**src/rtl/arm_pipe_pkg.sv**
```systemverilog
// Shared pipeline types and helpers.
// Select-width function and 32-bit operand type.
package arm_pipe_pkg;

  localparam int OPERAND_W = 32;

  typedef logic [OPERAND_W-1:0] operand_t;

  function automatic int sel_width(input int n);
    return (n <= 2) ? 1 : $clog2(n);
  endfunction

endpackage

```
**src/rtl/operand_mux_pipe_mux_nx1.sv**
```systemverilog
// Combinational NUM_IN-to-1 selector.
// Flags selects that index past the last input.
module mux_nx1
  import arm_pipe_pkg::*;
#(
  parameter int WIDTH  = 32,
  parameter int NUM_IN = 4,
  localparam int SEL_W = sel_width(NUM_IN)
) (
  input  logic [NUM_IN*WIDTH-1:0] in_data,
  input  logic [SEL_W-1:0]        sel,
  output logic [WIDTH-1:0]        sel_data,
  output logic                    sel_oor
);

  // Out-of-range selects yield zero
  always_comb begin
    sel_data = '0;
    sel_oor  = 1'b1;
    for (int k = 0; k < NUM_IN; k++) begin
      if (sel == SEL_W'(k)) begin
        sel_data = in_data[k*WIDTH +: WIDTH];
        sel_oor  = 1'b0;
      end
    end
  end

endmodule

```
**src/rtl/operand_mux_pipe.sv**
```systemverilog
// Registered operand selector with skid buffer.
// Feeds the execute stage with valid/ready flow control.
module operand_mux_pipe
  import arm_pipe_pkg::*;
#(
  parameter int WIDTH  = 32,
  parameter int NUM_IN = 4,
  localparam int SEL_W = sel_width(NUM_IN)
) (
  input  logic                    clk,
  input  logic                    rst_n,
  input  logic [NUM_IN*WIDTH-1:0] in_data,
  input  logic [SEL_W-1:0]        in_sel,
  input  logic                    in_valid,
  output logic                    in_ready,
  input  logic                    flush,
  output logic [WIDTH-1:0]        out_data,
  output logic                    out_valid,
  input  logic                    out_ready,
  output logic                    sel_err
);

  logic [WIDTH-1:0] mux_data;
  logic             mux_oor;
  logic [WIDTH-1:0] skid_data;
  logic             skid_valid;

  logic in_fire;
  logic out_fire;
  logic load_out;
  logic drain;
  logic go_idle;
  logic load_skid;

  mux_nx1 #(
    .WIDTH  (WIDTH),
    .NUM_IN (NUM_IN)
  ) u_mux (
    .in_data  (in_data),
    .sel      (in_sel),
    .sel_data (mux_data),
    .sel_oor  (mux_oor)
  );

  assign in_ready = !skid_valid;
  assign in_fire  = in_valid & in_ready;
  assign out_fire = out_valid & out_ready;

  // Mutually exclusive storage moves
  assign load_out  = in_fire &
                     (!out_valid | (out_fire & !skid_valid));
  assign drain     = out_fire & skid_valid;
  assign go_idle   = out_fire & !skid_valid & !in_fire;
  assign load_skid = in_fire & out_valid & !out_fire;

  always_ff @(posedge clk or negedge rst_n) begin
    if (!rst_n) begin
      out_data   <= '0;
      out_valid  <= 1'b0;
      skid_data  <= '0;
      skid_valid <= 1'b0;
      sel_err    <= 1'b0;
    end else if (flush) begin
      out_valid  <= 1'b0;
      skid_valid <= 1'b0;
      sel_err    <= 1'b0;
    end else begin
      if (in_fire & mux_oor)
        sel_err <= 1'b1;
      unique case (1'b1)
        load_out: begin
          out_data  <= mux_data;
          out_valid <= 1'b1;
        end
        drain: begin
          out_data   <= skid_data;
          skid_valid <= 1'b0;
        end
        go_idle: begin
          out_valid <= 1'b0;
        end
        load_skid: begin
          skid_data  <= mux_data;
          skid_valid <= 1'b1;
        end
        default: ;
      endcase
    end
  end

endmodule
```
**config.mk**
```make
export PLATFORM = ihp-sg13g2
export DESIGN_NAME = operand_mux_pipe
export DESIGN_NICKNAME = d
export VERILOG_FILES = /design/src/rtl/arm_pipe_pkg.sv /design/src/rtl/operand_mux_pipe_mux_nx1.sv /design/src/rtl/operand_mux_pipe.sv
export SDC_FILE = /design/constraint.sdc
export NUM_CORES = 1
export LEC_CHECK = 0
export BUFFER_PORTS_ARGS = -buffer_cell sg13g2_buf_2
export CAP_MARGIN = 0
export CELL_PAD_IN_SITES_DETAIL_PLACEMENT = 0
export CELL_PAD_IN_SITES_GLOBAL_PLACEMENT = 1
export CORE_MARGIN = 20
export CORE_UTILIZATION = 33
export DETAILED_ROUTE_END_ITERATION = 7
export GPL_ROUTABILITY_DRIVEN = 0
export HOLD_SLACK_MARGIN = 0.02
export PLACE_DENSITY = 0.78
export SETUP_SLACK_MARGIN = 0.2
export SYNTH_ARGS = -nofsm -noshare
export SYNTH_HDL_FRONTEND = slang
export SYNTH_SLANG_ARGS = --single-unit
```
**constraint.sdc**
```tcl
create_clock -name clk -period 3.1 [get_ports clk]
set_input_delay 0 -clock clk [delete_from_list [all_inputs] [get_ports clk]]
set_output_delay 0 -clock clk [all_outputs]
set_load 0.05 [all_outputs]
```
**ihp-sg13g2_excerpts/config.mk**
```make
# Some lines of ihp-sg13g2/config.mk
# A value set with ?= is a default, which the design's own settings replace.
export DONT_USE_CELLS += \
sg13g2_lgcp_1 \
sg13g2_sighold \
sg13g2_slgcp_1 \
sg13g2_dfrbp_2
export CORE_MARGIN ?= 17.5
export PLACE_DENSITY ?= 0.65
export MIN_ROUTING_LAYER    ?= Metal2
export MAX_ROUTING_LAYER    ?= Metal5
```
**ihp-sg13g2_excerpts/tech.lef**
```lef
# Some lines of ihp-sg13g2/lef/sg13g2_tech.lef
LAYER Metal1
  TYPE ROUTING ;
  DIRECTION HORIZONTAL ;
  PITCH 0.42 ;
  WIDTH 0.16 ;
END Metal1
LAYER Metal2
  TYPE ROUTING ;
  DIRECTION VERTICAL ;
  PITCH 0.48 ;
  WIDTH 0.20 ;
END Metal2
LAYER Metal3
  TYPE ROUTING ;
  DIRECTION HORIZONTAL ;
  PITCH 0.42 ;
  WIDTH 0.20 ;
END Metal3
LAYER Metal4
  TYPE ROUTING ;
  DIRECTION VERTICAL ;
  PITCH 0.48 ;
  WIDTH 0.20 ;
END Metal4
LAYER Metal5
  TYPE ROUTING ;
  DIRECTION HORIZONTAL ;
  PITCH 0.42 ;
  WIDTH 0.20 ;
END Metal5
# Some lines of ihp-sg13g2/lef/sg13g2_stdcell.lef
SITE CoreSite
  CLASS CORE ;
  SIZE 0.48 BY 3.78 ;
END CoreSite
```
**ihp-sg13g2_excerpts/setRC.tcl**
```tcl
# Some lines of ihp-sg13g2/setRC.tcl
# Resistance in kohm and capacitance in pF, per um of wire. Final timing uses extracted values instead.
set_layer_rc -layer Metal2 -resistance 2.53519E-03 -capacitance 1.69121E-04
set_layer_rc -layer Metal3 -resistance 1.54329E-03 -capacitance 1.82832E-04
set_layer_rc -layer Metal4 -resistance 6.31424E-04 -capacitance 1.66454E-04
set_layer_rc -layer Metal5 -resistance 6.84051E-04 -capacitance 8.57431E-05
set_wire_rc -signal -resistance 2.07259E-03 -capacitance 1.73072E-04
set_wire_rc -clock -resistance 2.48603E-03 -capacitance 1.44812E-04
```
**ihp-sg13g2_excerpts/cells.lib**
```liberty
/* Parts of the Liberty data used for synthesis and timing (excerpt, values as in the source).
   Cells: for some kinds of gate, the type with the most instances after synthesis of the first run.
   It also covers part of the worst setup path after synthesis of the first run. Some of that path's
   arcs have their delay table, in full. Further tables are examples, with their first few index
   points only. Other cells, attributes and tables are omitted. */
/* ihp-sg13g2/lib/sg13g2_stdcell_typ_1p20V_25C.lib */
library (sg13g2_stdcell_typ_1p20V_25C) {
  delay_model : table_lookup;
  capacitive_load_unit (1,pf);
  leakage_power_unit : "1pW";
  time_unit : "1ns";
  voltage_unit : "1V";
  input_threshold_pct_fall : 50;
  input_threshold_pct_rise : 50;
  nom_temperature : 25;
  nom_voltage : 1.2;
  output_threshold_pct_fall : 50;
  output_threshold_pct_rise : 50;
  slew_lower_threshold_pct_fall : 20;
  slew_lower_threshold_pct_rise : 20;
  slew_upper_threshold_pct_fall : 80;
  slew_upper_threshold_pct_rise : 80;
  operating_conditions (sg13g2_stdcell_typ_1p20V_25C) {
    process : 1;
    temperature : 25;
    voltage : 1.2;
  }
  lu_table_template (TIMING_DELAY_7x7ds1) {
    variable_1 : input_net_transition;
    variable_2 : total_output_net_capacitance;
  }
  power_lut_template (passive_POWER_7x1ds1) {
    variable_1 : input_transition_time;
  }
  cell (sg13g2_a221oi_1) {
    area : 14.5152;
    cell_leakage_power : 157.856;
    pin (Y) {
      direction : "output";
      function : "!((A1*A2)+(B1*B2)+C1)";
    }
    pin (A1) {
      direction : "input";
      capacitance : 0.00296655;
    }
    pin (A2) {
      direction : "input";
      capacitance : 0.00300247;
    }
    pin (B1) {
      direction : "input";
      capacitance : 0.00292453;
    }
    pin (B2) {
      direction : "input";
      capacitance : 0.00302059;
    }
    pin (C1) {
      direction : "input";
      capacitance : 0.0028559;
    }
  }
  cell (sg13g2_buf_2) {
    area : 9.072;
    cell_leakage_power : 181.545;
    pin (X) {
      direction : "output";
      function : "A";
    }
    pin (A) {
      direction : "input";
      capacitance : 0.00261926;
    }
  }
  cell (sg13g2_buf_8) {
    area : 23.5872;
    pin (X) {
      direction : "output";
      function : "A";
      timing () {
        related_pin : "A";
        timing_sense : positive_unate;
        timing_type : combinational;
        cell_rise (TIMING_DELAY_7x7ds1) {
          index_1 ("0.0186, 0.0966, 0.174, 0.3294, 0.6408, 1.263, 2.5074");
          index_2 ("0.001, 0.1872, 0.312, 0.5184, 0.864, 1.44, 2.4");
          values ( \
            "0.0558704, 0.128711, 0.172578, 0.244419, 0.365035, 0.565099, 0.898737", \
            "0.0936785, 0.167695, 0.211413, 0.283443, 0.403843, 0.604508, 0.938082", \
            "0.118276, 0.194256, 0.23788, 0.309986, 0.430223, 0.630608, 0.964049", \
            "0.153844, 0.234287, 0.277558, 0.348997, 0.468887, 0.668695, 1.00243", \
            "0.202884, 0.292883, 0.335451, 0.406911, 0.526009, 0.725633, 1.05896", \
            "0.269509, 0.377137, 0.419155, 0.489546, 0.608051, 0.806617, 1.13888", \
            "0.359444, 0.487487, 0.536873, 0.606497, 0.725066, 0.923544, 1.25452" \
          );
        }
      }
    }
    pin (A) {
      direction : "input";
      capacitance : 0.00856578;
    }
  }
  cell (sg13g2_dfrbpq_1) {
    area : 48.9888;
    cell_leakage_power : 510.516;
    pin (Q) {
      direction : "output";
      function : "IQ";
    }
    pin (CLK) {
      direction : "input";
      capacitance : 0.00276968;
      internal_power () {
        rise_power (passive_POWER_7x1ds1) {
          index_1 ("0.0186, 0.0966, 0.174");
          values ( \
            "0.0110468, 0.0106605, 0.0106869" \
          );
        }
      }
    }
    pin (D) {
      direction : "input";
      capacitance : 0.00141962;
    }
    pin (RESET_B) {
      direction : "input";
      capacitance : 0.00508666;
    }
    ff (IQ,IQN) {
      clear : "RESET_B'";
      clocked_on : "CLK";
      next_state : "D";
    }
  }
  cell (sg13g2_mux2_1) {
    area : 18.144;
    cell_leakage_power : 246.339;
    pin (X) {
      direction : "output";
      function : "(!S*A0)+(S*A1)";
    }
    pin (A0) {
      direction : "input";
      capacitance : 0.00278055;
    }
    pin (A1) {
      direction : "input";
      capacitance : 0.00288461;
    }
    pin (S) {
      direction : "input";
      capacitance : 0.00505031;
    }
  }
  cell (sg13g2_nor2b_1) {
    area : 9.072;
    cell_leakage_power : 130.258;
    pin (Y) {
      direction : "output";
      function : "!(A+!B_N)";
      timing () {
        related_pin : "B_N";
        timing_sense : positive_unate;
        timing_type : combinational;
        cell_fall (TIMING_DELAY_7x7ds1) {
          index_1 ("0.0186, 0.0966, 0.174, 0.3294, 0.6408, 1.263, 2.5074");
          index_2 ("0.001, 0.0234, 0.039, 0.0648, 0.108, 0.18, 0.3");
          values ( \
            "0.0589287, 0.112919, 0.147915, 0.205441, 0.3015, 0.46138, 0.72774", \
            "0.0923238, 0.147495, 0.182569, 0.240117, 0.336242, 0.49602, 0.762228", \
            "0.113054, 0.169206, 0.204346, 0.261917, 0.358008, 0.517771, 0.78403", \
            "0.141796, 0.200574, 0.23575, 0.293502, 0.38953, 0.549345, 0.81555", \
            "0.180153, 0.243676, 0.279303, 0.336598, 0.432651, 0.592597, 0.858562", \
            "0.227179, 0.300972, 0.337455, 0.394904, 0.490573, 0.650177, 0.915576", \
            "0.280666, 0.371576, 0.412031, 0.471462, 0.567971, 0.728887, 0.994759" \
          );
        }
      }
    }
    pin (A) {
      direction : "input";
      capacitance : 0.00292348;
    }
    pin (B_N) {
      direction : "input";
      capacitance : 0.00226593;
    }
  }
}
```
Cells and area after synthesis of the first run, for the excerpt's cell types
{ "synth_cell_usage": {"columns": ["lib_cell", "n", "total_area_um2"], "rows": [
  ["mux2_1", 94, 1705.5],
  ["dfrbpq_1", 67, 3282.2],
  ["buf_2", 11, 99.8],
  ["buf_8", 6, 141.5],
  ["nor2b_1", 3, 27.2],
  ["a221oi_1", 1, 14.5],
  ["types not in the excerpt (11)", 45, 1366.2],
  ["all cells", 227, 6637.0]
]} }

Worst setup path after synthesis of the first run, arc by arc
No wires, ideal clock.
{ "synth_launch": {"path_kind": "register to register", "launch_clk_at_ns": 0.0000} }
{ "synth_path_arcs": {"columns": ["lib_cell", "arc", "edges", "in_slew_ns", "output_load_pF", "cell_delay_ns"], "rows": [
  ["dfrbpq_1", "CLK->Q", "rise->fall", 0.0000, 0.0667, 0.2961],
  ["nor2b_1", "B_N->Y", "fall->fall", 0.2078, 0.0057, 0.1313],
  ["nor4_2", "B->Y", "fall->rise", 0.0370, 0.0363, 0.3245],
  ["buf_8", "A->X", "rise->rise", 0.3590, 0.0510, 0.1803],
  ["mux2_1", "S->X", "rise->fall", 0.0522, 0.0014, 0.1542]
]} }
{ "synth_capture": {"arrival_time_ns": 1.0864, "required_time_ns": 2.9766, "setup_slack_ns": 1.8902} }

==> results.toml, run 1 <==
[sta]
setup_viol = 0
fmax_mhz = 633.1
period_share = 0.5095
rsz0062_at_grt = "no"
drv_fanout = 1
tightest_slew_ns = 0.4372
finalHoldViolations = 0
skew_ns = 0.004579
slew_viol_final = 0
slew_headroom = 0.8256
period_needed_ns = 1.579
setup_tns_ns = 0

[cells_and_area]
final_cells = 442
synthToLayoutAreaGrowth_pct = 36.00
fin_nets = 566
antenna_cells = 0
layout-drive-gt1-share = 0.4299
fillerInstances = 1088
utilization = 0.4685

[route]
ant_nets = 0
drc = 0
dr.max_layer_used = "Metal4"
metal4WireLength_um = 35
drt-total-wl_um = 15740
drt-initial-drc-count = 64
wl_metal3_um = 7193
via_per_inst = 5.738
wl_per_cell_um = 35.62
wl_metal2_um = 8513
dr.pass1.iters = 4
num_vias = 2536

[critical_path]
crit_path_max_incr_delay_ns = 0.36
setup.worst_path.start = "out_valid$_DFFE_PN0P_"
rr_worst_depth = 5
cp-end-kind = "flop"
crit_required_ns = 3.27
worstPathCellList = "nor2b_1 > nor4_2 > buf_1 > buf_1 > mux2_1"
worstSetupEndpoint = "out_data[5]$_DFFE_PN0P_"
path_max_fanout = 8
cp_common_cell = "buf_1"
r2r_end = "out_data[5]$_DFFE_PN0P_"
path_class = "flop to flop"
reg2reg_slack_ns = 1.52
critPathSlowestCell = "nor4_2"
cp.arrival_ns = 1.75
start_kind = "flop"
timing.rr.start = "out_valid$_DFFE_PN0P_"

[outcome]
status = "finished with violations"
violations = "max-fanout violations"

[clocking]
postCtsSetupRepairBufs = 0
cts_tree = "built"
h-tree-depth = 4
clk_latency_ns = 0.29
cts_made_buffers = 17
clk_pin_slew_worst_paths_ns = 0.03
cts-root-buf = "buf_8"
cts_sinks = 67
cts_max_path_buffers = 2

[die]
dieArea_um2 = 33060
row_count = 36
initial_core_util = 0.3444
ios = 170
die_h_um = 181.8
tap_cells = 0
die_x_um = 181.8
coreArea_um2 = 19270

[logic_synthesis]
ys_seq_elements = 67
synth_cells = 227
synth_area_leaders = "dfrbpq_1, mux2_1, mux4_1, buf_8, buf_2"
netlist_area_um2 = 6637
syn_nets = 362
synth-seq-area-share = 0.4945
ys.warnings.count = 1
synth_common_cells = "mux2_1, dfrbpq_1, mux4_1"
yosysUniqueCellTypes = 17
yosysMostFrequentCell = "mux2_1"
synth_top_cell_area_share = 0.4945
avgSynthCellArea_um2 = 29.24
synth_top_area_cell = "dfrbpq_1"
synth_ff_type = "dfrbpq_1"

[global_routing]
grt_pass1_wl_um = 23170
grt_usage = 0.06418
grt_start_max_net_pins = 17
overflow = 0
grt_pass1_vias = 2994
grt_antenna_before_repair = 0

[pwr]
p_leak_nw = 715.1
p_total_mw = 3.265
powerDensity_nw_per_um2 = 361.8
ir_drop_mv = 2.854

[hold_path]
hold_class = "input port to flop"

[placed_design]
io_buffers = 169
dp_hpwl_um = 13170
place_inst = 408

[flow_run]
maxCapViolCount = 0
## repair_timing
| item | CTS | global route |
|---|---|---|
| hold endpoints to repair | 8 | 0 |
| hold buffers | 4 | 0 |
| resized for setup | 0 | 0 |
## cells in the final DEF, fill, tap and decap left out, drive strengths merged
cell         Yosys  routed
buf             19     217
a221oi           1       1
dlygate4sd3      0       4
dfrbpq          67      67
nor2             2       2
nand2b           1       1
nand3            1       1
nor4             1       1
or4              1       1
a22oi            1       1
mux4            32      32
mux2            96      96
inv              1      14
nand2            1       1
nor2b            3       3
## cells by family after synthesis
family	count (synthesis)	share of synthesized area
AO/OA/AOI/OAI	2	0.003822
buffers and inverters	20	0.03937
flip-flops	67	0.4945
AND/OR/NAND/NOR	10	0.01558
multiplexers	128	0.4467
## registers in the layout, indices dropped and copies added, names as in the netlist
signal	flops
out_data	32
skid_data	32
sel_err	1
skid_valid	1
out_valid	1
## through the flow
step                setup slack, ns  hold slack (ns)  instance area [µm²]
floorplan                     1.890          0.05278                 6637
global placement              1.597           0.1589                 8141
detailed placement            1.535           0.1614                 8141
CTS                           1.523          0.06683                 9027
global route                  1.390          0.07313                 9027
finish                        1.521          0.08520                 9027
## worst min-delay path by stage
| stage | startpoint | end | depth (start not counted) | slack [ns] |
|---|---|---|---|---|
| after detailed placement | flush | sel_err$_DFFE_PN0P_ | 2 | 0.16 |
| after global placement | flush | sel_err$_DFFE_PN0P_ | 2 | 0.16 |
| after global routing | in_data[56] | skid_data[24]$_DFFE_PN0P_ | 3 | 0.07 |
| after floorplan | flush | sel_err$_DFFE_PN0P_ | 1 | 0.05 |
| after CTS | in_data[55] | skid_data[23]$_DFFE_PN0P_ | 3 | 0.07 |
| final | in_data[70] | skid_data[6]$_DFFE_PN0P_ | 3 | 0.09 |
## power breakdown
group	internal [mW]	switching, mW
Combinational	0.295	0.323
Sequential	1.48	0.0784
Clock	0.783	0.305
## per-layer routing
layer | up-vias | GRT usage
Metal2 | 1135 | 0.1527
Metal3 | 7 | 0.1087
Metal5 | - | 0
Metal4 | 0 | 0
Metal1 | 1394 | -
## critical path: cells and delay by family (launching register included)
| family | cells | cell delay, ns |
|---|---|---|
| buf+inv | 2 | 0.56 |
| flops | 1 | 0.22 |
| mux | 1 | 0.21 |
| simple gates | 2 | 0.46 |
## final cells by class
cell class,count,area (µm²),share of cell area
inverters,1,5.443,0.0006030
multi-input cells,140,3094,0.3427
flip-flops and latches,67,3282,0.3636
repair buffers,204,1825,0.2022
clock buffers,17,749.3,0.08302
clock inverters,13,70.76,0.007839
Note: power is estimated with default switching activity, not from simulation.
==> inputs of run 2 (changes only) <==
--- a/config.mk
+++ b/config.mk
@@ -14,7 +14,7 @@
 export DETAILED_ROUTE_END_ITERATION = 7
 export GPL_ROUTABILITY_DRIVEN = 0
 export HOLD_SLACK_MARGIN = 0.02
-export PLACE_DENSITY = 0.78
+export PLACE_DENSITY = 0.81
 export SETUP_SLACK_MARGIN = 0.2
 export SYNTH_ARGS = -nofsm -noshare
 export SYNTH_HDL_FRONTEND = slang
==> constraint.sdc (replaced) <==
create_clock -name clk -period 1.3 [get_ports clk]
set_input_delay 0 -clock clk [delete_from_list [all_inputs] [get_ports clk]]
set_output_delay 0 -clock clk [all_outputs]
set_load 0.05 [all_outputs]
==> run 2 against run 1 <==
The run still ends with max-fanout violations unresolved. First-iteration DRC count up 55%. Via count up 3.2%. Utilization up 1.2 points. Maximum frequency up 52%. Flip-flop and latch count unchanged. Critical path depth unchanged. Combinational power up 140%. Die area unchanged. Count of clock-buffer cells in the layout unchanged. Register-to-register slack worse by 1.3 ns.
==> results.toml, run 2 (same netlist as run 1, synthesis figures left out) <==
[outcome]
status = "finished with violations"
violations = "max-fanout violations"

[route]
metal4WireLength_um = 54
via_per_inst = 5.724
wl_per_cell_um = 34.11
wl_metal2_um = 8303
drc = 0
drt-total-wl_um = 15590
num_vias = 2616
dr.pass1.iters = 4
wl_metal3_um = 7230
ant_nets = 0
drt-initial-drc-count = 99

[placed_design]
place_ws_ns = 0.1573
place_inst = 416
dpl_cell_area_um2 = 8259
dp_hpwl_um = 13010
io_buffers = 169

[pwr]
powerDensity_nw_per_um2 = 844.1
p_total_mw = 7.819
pwr-share-comb = 0.192
p_switching_mw = 1.691
p_leak_nw = 712.4
clkPwrFrac = 0.332
ir_drop_mv = 7.222
swShare = 0.2162
p_seq_frac = 0.476
intPower_mw = 6.127

[global_routing]
grt_pass1_wl_um = 22730
overflow = 0
grt_pass1_vias = 3007
grt_usage = 0.06309
grt_antenna_before_repair = 0
grt_start_max_net_pins = 17

[sta]
finalHoldViolations = 0
fmax_mhz = 963.8
rsz0062_at_grt = "no"
drv_fanout = 1
setup_viol = 0
skew_ns = 0.005688
slew_viol_final = 0
slew_headroom = 0.9100
period_needed_ns = 1.038
setup_ws_ns = 0.2624
holdWs_ns = 0.06178
tightest_slew_ns = 0.2257
setup_tns_ns = 0
period_share = 0.7982

[critical_path]
rr_worst_depth = 5
cp.arrival_ns = 1.21
critPathSlowestCell = "or4_2"
path_class = "flop to flop"
start_kind = "flop"
path_max_fanout = 8
crit_required_ns = 1.47
cp_common_cell = "buf_2"
crit_path_max_incr_delay_ns = 0.24
timing.rr.start = "out_valid$_DFFE_PN0P_"
reg2reg_slack_ns = 0.26
crit_buf_inv = 2
cp-end-kind = "flop"
crit_family = "simple AND/OR/NAND/NOR gates"
worstPathCellList = "nand2_1 > or4_2 > buf_2 > buf_2 > mux2_1"
r2r_end = "skid_data[4]$_DFFE_PN0P_"

[clocking]
cts_sinks = 67
cts_made_buffers = 17
clk_latency_ns = 0.29
cts_max_path_buffers = 2
h-tree-depth = 4
cts_tree = "built"
clk_pin_slew_worst_paths_ns = 0.03
cts-root-buf = "buf_8"

[die]
row_count = 36
tap_cells = 0
die_x_um = 181.8
coreArea_um2 = 19270
die_h_um = 181.8
dieArea_um2 = 33060
initial_core_util = 0.3444
ios = 170

[cells_and_area]
layout-drive-gt1-share = 0.4661
reg_top3 = "out_data x32, skid_data x32"
antenna_cells = 0
fin_nets = 581
fillerInstances = 1044
layout_common_cells = "buf_2, mux2_1, dfrbpq_1, mux4_1, buf_1"
utilization = 0.4807
final_cells = 457
stdcell_area_um2 = 9263
synthToLayoutAreaGrowth_pct = 39.56
final_common_cell = "buf_2"

[hold_path]
hold_class = "input port to async pin"

[flow_run]
maxCapViolCount = 0
[run 2: changes by cell type in the layout (fill, tap and decap cells not counted), sizes merged]
cell	previous run	this run
buf	217	232
[run 2: final cells by class]
type,instances,area [µm²],share of cell area
flip-flops and latches,67,3284,0.3546
clock inverters,13,70.76,0.007640
repair buffers,219,2058,0.2221
multi-input cells,140,3095,0.3342
clock buffers,17,749.3,0.08090
inverters,1,5.443,0.0005877
[run 2: worst max path at each step]
stage / slack, ns / cells after the start / to / from
6_report: 0.26 / 5 / skid_data[4]$_DFFE_PN0P_ / out_valid$_DFFE_PN0P_
5_1_grt: 0.20 / 5 / skid_data[22]$_DFFE_PN0P_ / out_valid$_DFFE_PN0P_
4_1_cts: 0.21 / 4 / skid_data[11]$_DFFE_PN0P_ / out_valid$_DFFE_PN0P_
3_5_place_dp: 0.16 / 5 / out_data[17]$_DFFE_PN0P_ / out_valid$_DFFE_PN0P_
3_3_place_gp: 0.21 / 5 / out_data[5]$_DFFE_PN0P_ / out_valid$_DFFE_PN0P_
2_1_floorplan: 0.16 / 4 / out_data[10]$_DFFE_PN0P_ / out_valid$_DFFE_PN0P_
[run 2: power by group through the flow]
stage	clock network, mW	logic [mW]	registers (mW)
after detailed placement	0	1.49	3.75
final	2.60	1.50	3.72
after global routing	2.72	1.59	3.77
after CTS	2.64	1.52	3.73
after floorplan	0	0.588	4.12
after global placement	0	1.47	3.73
[run 2: timing repair]
action,CTS,global route
endpoints found under the hold margin,3,0
hold buffers,4,0
pin swaps,0,2
setup buffers,2,5
setup endpoints to repair,23,43
resized for setup,4,8
cloned,0,0
[run 2: routing by layer]
metal	vias up	part of all wire	GRT usage
Metal5	-	0	0
Metal4	0	0.0035	0
Metal3	6	0.46	0.1068
Metal2	1185	0.53	0.1503
Metal1	1425	-	-
==> inputs of run 3 (changes only) <==
--- a/config.mk
+++ b/config.mk
@@ -14,7 +14,7 @@
 export DETAILED_ROUTE_END_ITERATION = 7
 export GPL_ROUTABILITY_DRIVEN = 0
 export HOLD_SLACK_MARGIN = 0.02
-export PLACE_DENSITY = 0.81
+export PLACE_DENSITY = 0.78
 export SETUP_SLACK_MARGIN = 0.2
 export SYNTH_ARGS = -nofsm -noshare
 export SYNTH_HDL_FRONTEND = slang
==> constraint.sdc (replaced) <==
create_clock -name clk -period 1.1 [get_ports clk]
set_input_delay 0 -clock clk [delete_from_list [all_inputs] [get_ports clk]]
set_output_delay 0 -clock clk [all_outputs]
set_load 0.05 [all_outputs]
==> run 3 against run 2 <==
The flow still finishes with violations (max-fanout violations). Critical path depth unchanged. Global-route usage rose by 0.21 points. Utilization rose by 2.2 points. Sequential power increased by 18%. Wire length is 3.0% higher. Combinational power up 24%. Worst hold slack improved by 0.0091 ns. Die area did not move. Critical path type unchanged. Critical endpoint is now out_data[24]$_DFFE_PN0P_.
==> results.toml, run 3 (same netlist as run 1, synthesis figures left out) <==
[cells_and_area]
fillerInstances = 1025
utilization = 0.5031
stdcell_area_um2 = 9694
layout_common_cells = "buf_2, mux2_1, dfrbpq_1, mux4_1, buf_1"
antenna_cells = 0
multiInputGateArea_um2 = 3097
layout-drive-gt1-share = 0.4872
fin_nets = 590
register_area_um2 = 3286
reg_top3 = "out_data x32, skid_data x32"
synthToLayoutAreaGrowth_pct = 46.06
final_common_cell = "buf_2"
final_cells = 468

[route]
num_vias = 2598
dr.max_layer_used = "Metal3"
via_per_inst = 5.551
wl_metal3_um = 7003
ant_nets = 0
drt-initial-drc-count = 87
drc = 0
wl_per_cell_um = 34.31
wl_metal2_um = 9054
drt-total-wl_um = 16060
metal4WireLength_um = 0
dr.pass1.iters = 4

[critical_path]
crit_family = "simple AND/OR/NAND/NOR gates"
worstPathCellList = "nor2b_1 > nor4_2 > buf_4 > buf_8 > mux2_1"
crit_required_ns = 1.27
path_class = "flop to flop"
start_kind = "flop"
cp-end-kind = "flop"
path_max_fanout = 4
cp.arrival_ns = 1.16
crit_buf_inv = 2
crit_path_max_incr_delay_ns = 0.19
critPathSlowestCell = "dfrbpq_2"

[outcome]
violations = "max-fanout violations"
status = "finished with violations"

[clocking]
h-tree-depth = 4
cts_sinks = 67
cts_tree = "built"
cts_made_buffers = 17
clk_pin_slew_worst_paths_ns = 0.03
cts_max_path_buffers = 2
clk_latency_ns = 0.29
cts-root-buf = "buf_8"

[sta]
setup_viol = 0
slew_headroom = 0.9062
rsz0062_at_grt = "yes"
period_share = 0.9010
holdWs_ns = 0.07090
period_needed_ns = 0.9911
drv_fanout = 1
tightest_slew_ns = 0.2353
slew_viol_final = 0
finalHoldViolations = 0
setup_ws_ns = 0.1089
skew_ns = 0.003125
fmax_mhz = 1009

[global_routing]
grt_pass1_vias = 3100
grt_pass1_wl_um = 23450
grt_usage = 0.06521
overflow = 0
grt_start_max_net_pins = 17
grt_antenna_before_repair = 0

[pwr]
p_switching_mw = 2.031
swShare = 0.2171
p_leak_nw = 696.4
ir_drop_mv = 9.295
clkPwrFrac = 0.332
powerDensity_nw_per_um2 = 965.0
p_seq_frac = 0.469
pwr-share-comb = 0.199
intPower_mw = 7.323

[die]
coreArea_um2 = 19270
dieArea_um2 = 33060
row_count = 36
tap_cells = 0
die_x_um = 181.8
die_h_um = 181.8
initial_core_util = 0.3444
ios = 170

[placed_design]
dp_hpwl_um = 13350
io_buffers = 169
place_ws_ns = 0.04993
place_inst = 426
dpl_cell_area_um2 = 8466

[hold_path]
hold_class = "input port to flop"

[flow_run]
maxCapViolCount = 0
==> run 3: cell count changes in the layout (fill, tap and decap cells not counted), sizes merged <==
cell | before | now
buf | 232 | 243
==> run 3: worst paths after layout <==
check,startpoint,end,cells after the start,slack (ns)
worst max register to register,out_valid$_DFFE_PN0P_,out_data[24]$_DFFE_PN0P_,5,0.11
worst max-delay path,out_valid$_DFFE_PN0P_,out_data[24]$_DFFE_PN0P_,5,0.11
min in group asynchronous,rst_n,skid_data[16]$_DFFE_PN0P_,2,0.31
worst min register to register,sel_err$_DFFE_PN0P_,sel_err$_DFFE_PN0P_,1,0.29
worst min-delay path,in_data[47],skid_data[15]$_DFFE_PN0P_,3,0.07
max in group asynchronous,rst_n,skid_data[4]$_DFFE_PN0P_,4,0.38
==> run 3: final cells by class <==
cell class,count,area share
Clock buffer,19,0.07879
Clock inverter,13,0.007299
Inverter,1,0.0005615
Multi-Input combinational cell,140,0.3195
Sequential cell,67,0.3389
Timing Repair Buffer,228,0.2549
==> run 3: worst reg2reg max path, stage by stage (launching register included) <==
cell,delay [ns]
dfrbpq_2,0.19
nor2b_1,0.08
nor4_2,0.19
buf_4,0.18
buf_8,0.09
mux2_1,0.15
==> run 3: stage by stage <==
stage / power, mW / setup TNS (ns)
2_1_floorplan: 5.562 / -1.114
3_3_place_gp: 6.196 / 0
3_5_place_dp: 6.235 / 0
4_1_cts: 9.425 / 0
5_1_grt: 9.676 / 0
6_report: 9.355 / 0
==> run 3: what timing repair did <==
action | 4_1_cts | 5_1_grt
pin swaps | 1 | 0
endpoints found under the hold margin | 5 | 0
setup endpoints to repair | 60 | 65
hold buffers | 4 | 0
resized for setup | 27 | 9
setup buffers | 6 | 0
==> run 3: metal layers <==
metal	GRT usage	vias to the layer above
Metal1	-	1447
Metal2	0.1620	1151
Metal3	0.1052	0
Metal4	0	0
Metal5	0	-
==> run 3: power by group through the flow <==
stage,logic (mW),clock network (mW),registers (mW)
finish,1.86,3.10,4.39
CTS,1.88,3.14,4.41
global placement,1.78,0,4.41
global route,1.97,3.25,4.46
floorplan,0.697,0,4.87
detailed placement,1.81,0,4.43
